==> src/rtl/button_pulse_conditioner.sv <==
// Push-button conditioner: normalise, synchronise, debounce, edge-detect, optional auto-repeat.
// Define AUTO_REPEAT_EN to build the repeat FSM; otherwise pb_step mirrors pb_down.
module button_pulse_conditioner #(
    parameter int unsigned DEBOUNCE_CYCLES = 250000,
    parameter int unsigned REPEAT_DELAY    = 25000000,
    parameter int unsigned REPEAT_PERIOD   = 5000000,
    parameter bit          PB_ACTIVE_LOW   = 1'b1
) (
    input  logic clock,
    input  logic reset_n,
    input  logic PB,
    output logic pb_state,
    output logic pb_down,
    output logic pb_up,
    output logic pb_step
);

    localparam int unsigned CW = (DEBOUNCE_CYCLES > 1) ? $clog2(DEBOUNCE_CYCLES + 1) : 1;
    localparam logic [CW-1:0] CNT_LAST = CW'(DEBOUNCE_CYCLES - 1);

    logic          w_pb_norm;
    logic          r_sync1;
    logic          r_sync2;
    logic [CW-1:0] r_cnt;
    logic [CW-1:0] w_cnt_nxt;
    logic          w_toggle;
    logic          w_state_nxt;
    logic          w_rise;
    logic          w_fall;
    logic          w_step_nxt;
    logic          r_pb_state;
    logic          r_pb_down;
    logic          r_pb_up;
    logic          r_pb_step;

    assign w_pb_norm = PB_ACTIVE_LOW ? ~PB : PB;

    always_comb begin
        w_cnt_nxt = '0;
        w_toggle  = 1'b0;
        if (r_sync2 != r_pb_state) begin
            if (r_cnt == CNT_LAST) begin
                w_toggle = 1'b1;
            end else begin
                w_cnt_nxt = r_cnt + CW'(1);
            end
        end
    end

    assign w_state_nxt = r_pb_state ^ w_toggle;
    assign w_rise      = w_toggle & ~r_pb_state;
    assign w_fall      = w_toggle & r_pb_state;

`ifdef AUTO_REPEAT_EN
    localparam int unsigned REP_MAX = (REPEAT_DELAY > REPEAT_PERIOD) ? REPEAT_DELAY : REPEAT_PERIOD;
    localparam int unsigned TW = (REP_MAX > 1) ? $clog2(REP_MAX) : 1;
    localparam logic [TW-1:0] DELAY_LAST  = TW'(REPEAT_DELAY - 1);
    localparam logic [TW-1:0] PERIOD_LAST = TW'(REPEAT_PERIOD - 1);

    typedef enum logic [1:0] {StIdle, StDelay, StRepeat} rep_state_e;

    rep_state_e    r_rep_state;
    rep_state_e    w_rep_state_nxt;
    logic [TW-1:0] r_timer;
    logic [TW-1:0] w_timer_nxt;
    logic          w_rep_pulse;

    // Looking at the next debounced level lets a same-edge release cancel a due repeat.
    always_comb begin
        w_rep_state_nxt = r_rep_state;
        w_timer_nxt     = r_timer;
        w_rep_pulse     = 1'b0;
        if (!w_state_nxt) begin
            w_rep_state_nxt = StIdle;
            w_timer_nxt     = '0;
        end else begin
            unique case (r_rep_state)
                StIdle: begin
                    if (w_rise) begin
                        w_rep_state_nxt = StDelay;
                        w_timer_nxt     = '0;
                    end
                end
                StDelay: begin
                    if (r_timer == DELAY_LAST) begin
                        w_rep_pulse     = 1'b1;
                        w_rep_state_nxt = StRepeat;
                        w_timer_nxt     = '0;
                    end else begin
                        w_timer_nxt = r_timer + TW'(1);
                    end
                end
                StRepeat: begin
                    if (r_timer == PERIOD_LAST) begin
                        w_rep_pulse = 1'b1;
                        w_timer_nxt = '0;
                    end else begin
                        w_timer_nxt = r_timer + TW'(1);
                    end
                end
                default: begin
                    w_rep_state_nxt = StIdle;
                    w_timer_nxt     = '0;
                end
            endcase
        end
    end

    always_ff @(posedge clock) begin
        if (!reset_n) begin
            r_rep_state <= StIdle;
            r_timer     <= '0;
        end else begin
            r_rep_state <= w_rep_state_nxt;
            r_timer     <= w_timer_nxt;
        end
    end

    assign w_step_nxt = w_rise | w_rep_pulse;
`else
    logic w_unused_cfg;
    assign w_unused_cfg = ^{32'(REPEAT_DELAY), 32'(REPEAT_PERIOD)};
    assign w_step_nxt   = w_rise;
`endif

    always_ff @(posedge clock) begin
        if (!reset_n) begin
            r_sync1    <= 1'b0;
            r_sync2    <= 1'b0;
            r_cnt      <= '0;
            r_pb_state <= 1'b0;
            r_pb_down  <= 1'b0;
            r_pb_up    <= 1'b0;
            r_pb_step  <= 1'b0;
        end else begin
            r_sync1    <= w_pb_norm;
            r_sync2    <= r_sync1;
            r_cnt      <= w_cnt_nxt;
            r_pb_state <= w_state_nxt;
            r_pb_down  <= w_rise;
            r_pb_up    <= w_fall;
            r_pb_step  <= w_step_nxt;
        end
    end

    assign pb_state = r_pb_state;
    assign pb_down  = r_pb_down;
    assign pb_up    = r_pb_up;
    assign pb_step  = r_pb_step;

endmodule

==> config.mk <==
export PLATFORM = ihp-sg13g2
export DESIGN_NAME = button_pulse_conditioner
export DESIGN_NICKNAME = d
export VERILOG_FILES = /design/src/rtl/button_pulse_conditioner.sv
export SDC_FILE = /design/constraint.sdc
export NUM_CORES = 1
export LEC_CHECK = 0
export ABC_AREA = 1
export BUFFER_PORTS_ARGS = -buffer_cell sg13g2_buf_2
export CELL_PAD_IN_SITES_DETAIL_PLACEMENT = 1
export CELL_PAD_IN_SITES_GLOBAL_PLACEMENT = 2
export CORE_MARGIN = 18
export CORE_UTILIZATION = 39
export DETAILED_ROUTE_END_ITERATION = 8
export PLACE_DENSITY = 0.76
export SYNTH_ARGS = -nofsm -noshare
export SYNTH_HDL_FRONTEND = slang
export SYNTH_SLANG_ARGS = --single-unit
export TNS_END_PERCENT = 50
==> constraint.sdc <==
create_clock -name clock -period 2 [get_ports clock]
set_clock_uncertainty 0.05 [all_clocks]
set_input_delay 0.4 -clock clock [delete_from_list [all_inputs] [get_ports clock]]
set_output_delay 0.4 -clock clock [all_outputs]
set_load 0.01 [all_outputs]
==> qor.txt <==
status - completed
Syn Area/Cell - 16.3 sq um
achievable frequency - 600 MHz
P_sw - 107 uW
WL final - 2.57 mm
post-synth cell types - 18
Setup-failing EPs final - 0
Seq/Total Area, Yosys - 59.1%
Most common cell on crit path - nor3_2
clk buf depth - 2
Simple-Gate Fraction of Synth Area - 33.2%
multiplexer share of the synthesized area - 0%
Syn Inst Count - 117
Largest delay share family, worst path - simple AND/OR/NAND/NOR gates
global-route usage over all layers - 3.59%
Hold-fix buffers, CTS - 0
CP max FO - 5
Worst-path clk slew - 0.04 ns
total clock buffers created by CTS - 5
Compound-Gate Fraction of Synth Area - 1.14%
max_slew headroom - 91.0%
vias in the first global route - 769
Synth Flop Type - dfrbpq_1
Final Non-Filler Cells - 151
largest vdd supply drop - 1.70 mV
switching share of power - 13.0%
Arrival @ worst endpoint - 1.69 ns
worst-skew pair later-pin latency - 0.19 ns
Horiz. Die Dim - 106 um
crit path capture type - flop
Setup TNS - 0 ns
Final Power - 826 uW
Seq pwr share - 75.4%
DRC Markers - 0
starting density of the core - 40.3%
FF+latch count, synth - 23
Critical Path Slowest Stage Cell - dfrbpq_1
crit path cell chain - nand2_2 -> nor3_2 -> nand4_1 -> nor3_2 -> nand4_1 -> nor3_2 -> nand3_1 -> nand2b_2 -> nor2b_2
IO Port Bufs - 6
Max Cap Viol - 0
fin crit share - 83.3%
largest net degree at the start of global routing - 8
num ports - 7
final net count - 155
synth warn - 1
ranking of synthesized cells by area - dfrbpq_1 59%, nor2_1 8.8%, nor3_1 8.1%, inv_1 5.4%, nand2_1 3.4%
first-pass GRT wire length - 4.26 mm
clk root buf - buf_4
Rows - 18
RSZ-0062 raised after global routing - false
max-fanout violation count - 0
Synth area leader - dfrbpq_1
drt pass-1 iters - 3
gp weighted congestion - 0.436
CORE AREA - 4740 sq um
post-CTS setup buffers - 0
required time worst endpoint - 2.02 ns
initial antenna violation count - 0
Clock Sink Count - 23
worst-margin pin slew - 0.225 ns
largest family of logic cells by synthesized area - simple AND/OR/NAND/NOR gates
Mapped Area - 1910 sq um
Die Ht - 106 um
most instantiated cells after synthesis - 23 x dfrbpq_1, 23 x nor2_1, 19 x inv_1, 17 x nor3_1, 9 x nand2_1
Fin. Hold Viols - 0
Pwr Density - 376 nW/um^2
Comb pwr share - 1.4%
minimum clock period - 1.67 ns
DPL Wire Length - 2.01 mm
post-synth top area share - 59.1%
Lkg Pwr - 0.148 uW
ant diodes - 0
vias per cell - 4.94
n_taps - 0
post-cts resize count - 0
P&R area growth vs syn - 15.3%
H-tree depth - 2
kind of critical path - reg -> reg
Internal - 719 uW
CTS tree - built
DRT iter0 DRCs - 13
slowest stage delay, CP - 0.21 ns
xor and xnor area share after synthesis - 0%
Overflow after GRT - 0
post-layout util - 46.4%
ratio of cells with drive above 1 in the final layout - 13.2%
Final ANT Viol Nets - 0
Worst setup SP type - flop
vias post-DR - 746
Slew Viols, Final - 0
Die Footprint - 11,200 sq um
Inst Count DP - 145
worst min path class - reg -> reg
clock share of power - 23.2%
hold slack - 0.210 ns
number of buffers and inverters on the critical path - 0
Avg WL per Cell - 17.0 um
[flip-flops by register name, summed over array words and instances (netlist names)]
| name | flops |
|---|---|
| r_cnt | 18 |
| pb_state | 1 |
| pb_step | 1 |
| pb_up | 1 |
| r_sync1 | 1 |
| r_sync2 | 1 |
[cells by family after synthesis]
| group | Yosys count |
|---|---|
| AND/OR/NAND/NOR | 70 |
| flip-flops | 23 |
| buffers and inverters | 21 |
| AO/OA/AOI/OAI | 2 |
| other | 1 |
[cell usage in the layout, fill, tap and decap left out, types with 3 or more instances in the layout]
master | synthesis | final
dfrbpq_1 | 23 | 23
tiehi | 1 | 23
nor2_1 | 23 | 23
buf_4 | 0 | 5
nand2_1 | 9 | 9
nor3_2 | 4 | 4
nand4_1 | 4 | 4
nor2b_1 | 3 | 3
buf_2 | 0 | 6
inv_1 | 19 | 20
nor3_1 | 17 | 17
[per-stage QoR]
| stage | worst slack [ns] | cell area (sq um) |
|---|---|---|
| after floorplan | 0.538 | 2070 |
| after global placement | 0.407 | 2120 |
| after detailed placement | 0.325 | 2120 |
| after CTS | 0.308 | 2200 |
| after global routing | 0.138 | 2200 |
| final | 0.335 | 2200 |
[per-layer routing]
metal	track usage, %	routed length (um)	vias up
Metal4	0	15	0
Metal2	8.32	1440	308
Metal3	6.26	1110	2
Metal5	0	0	-
Metal1	-	-	436
[power by group through the flow]
stage	sequential, uW	combinational, uW	clock (uW)
2_1_floorplan	631	7.90	0
3_3_place_gp	631	10.9	0
3_5_place_dp	631	11.0	0
4_1_cts	623	11.1	205
5_1_grt	622	13.2	226
6_report	623	11.4	191
[worst register-to-register path: stages, from the launching register on]
cell,delay (ns)
dfrbpq_1,0.21
nand2_2,0.08
nor3_2,0.14
nand4_1,0.21
nor3_2,0.17
nand4_1,0.20
nor3_2,0.19
nand3_1,0.16
nand2b_2,0.05
nor2b_2,0.09
[path summary, 6_finish.rpt]
check                           cells after the start   endpoint  slack (ns)      from
worst max register to register                      9  r_cnt[17]        0.33  r_cnt[0]
worst max-delay path                                9  r_cnt[17]        0.33  r_cnt[0]
worst min-delay path                                2    r_sync2        0.21   r_sync1
worst min register to register                      2    r_sync2        0.21   r_sync1
[final cells by class]
cell class / instances / area [sq um]
Clock buffer: 5 / 72.6
Clock inverter: 1 / 5.44
Fill cell: 348 / 2540
Inverter: 19 / 103
Multi-Input combinational cell: 72 / 655
Sequential cell: 23 / 1130
Tie cell: 23 / 167
Timing Repair Buffer: 8 / 68.9
Power figures use the tool's default switching activity.
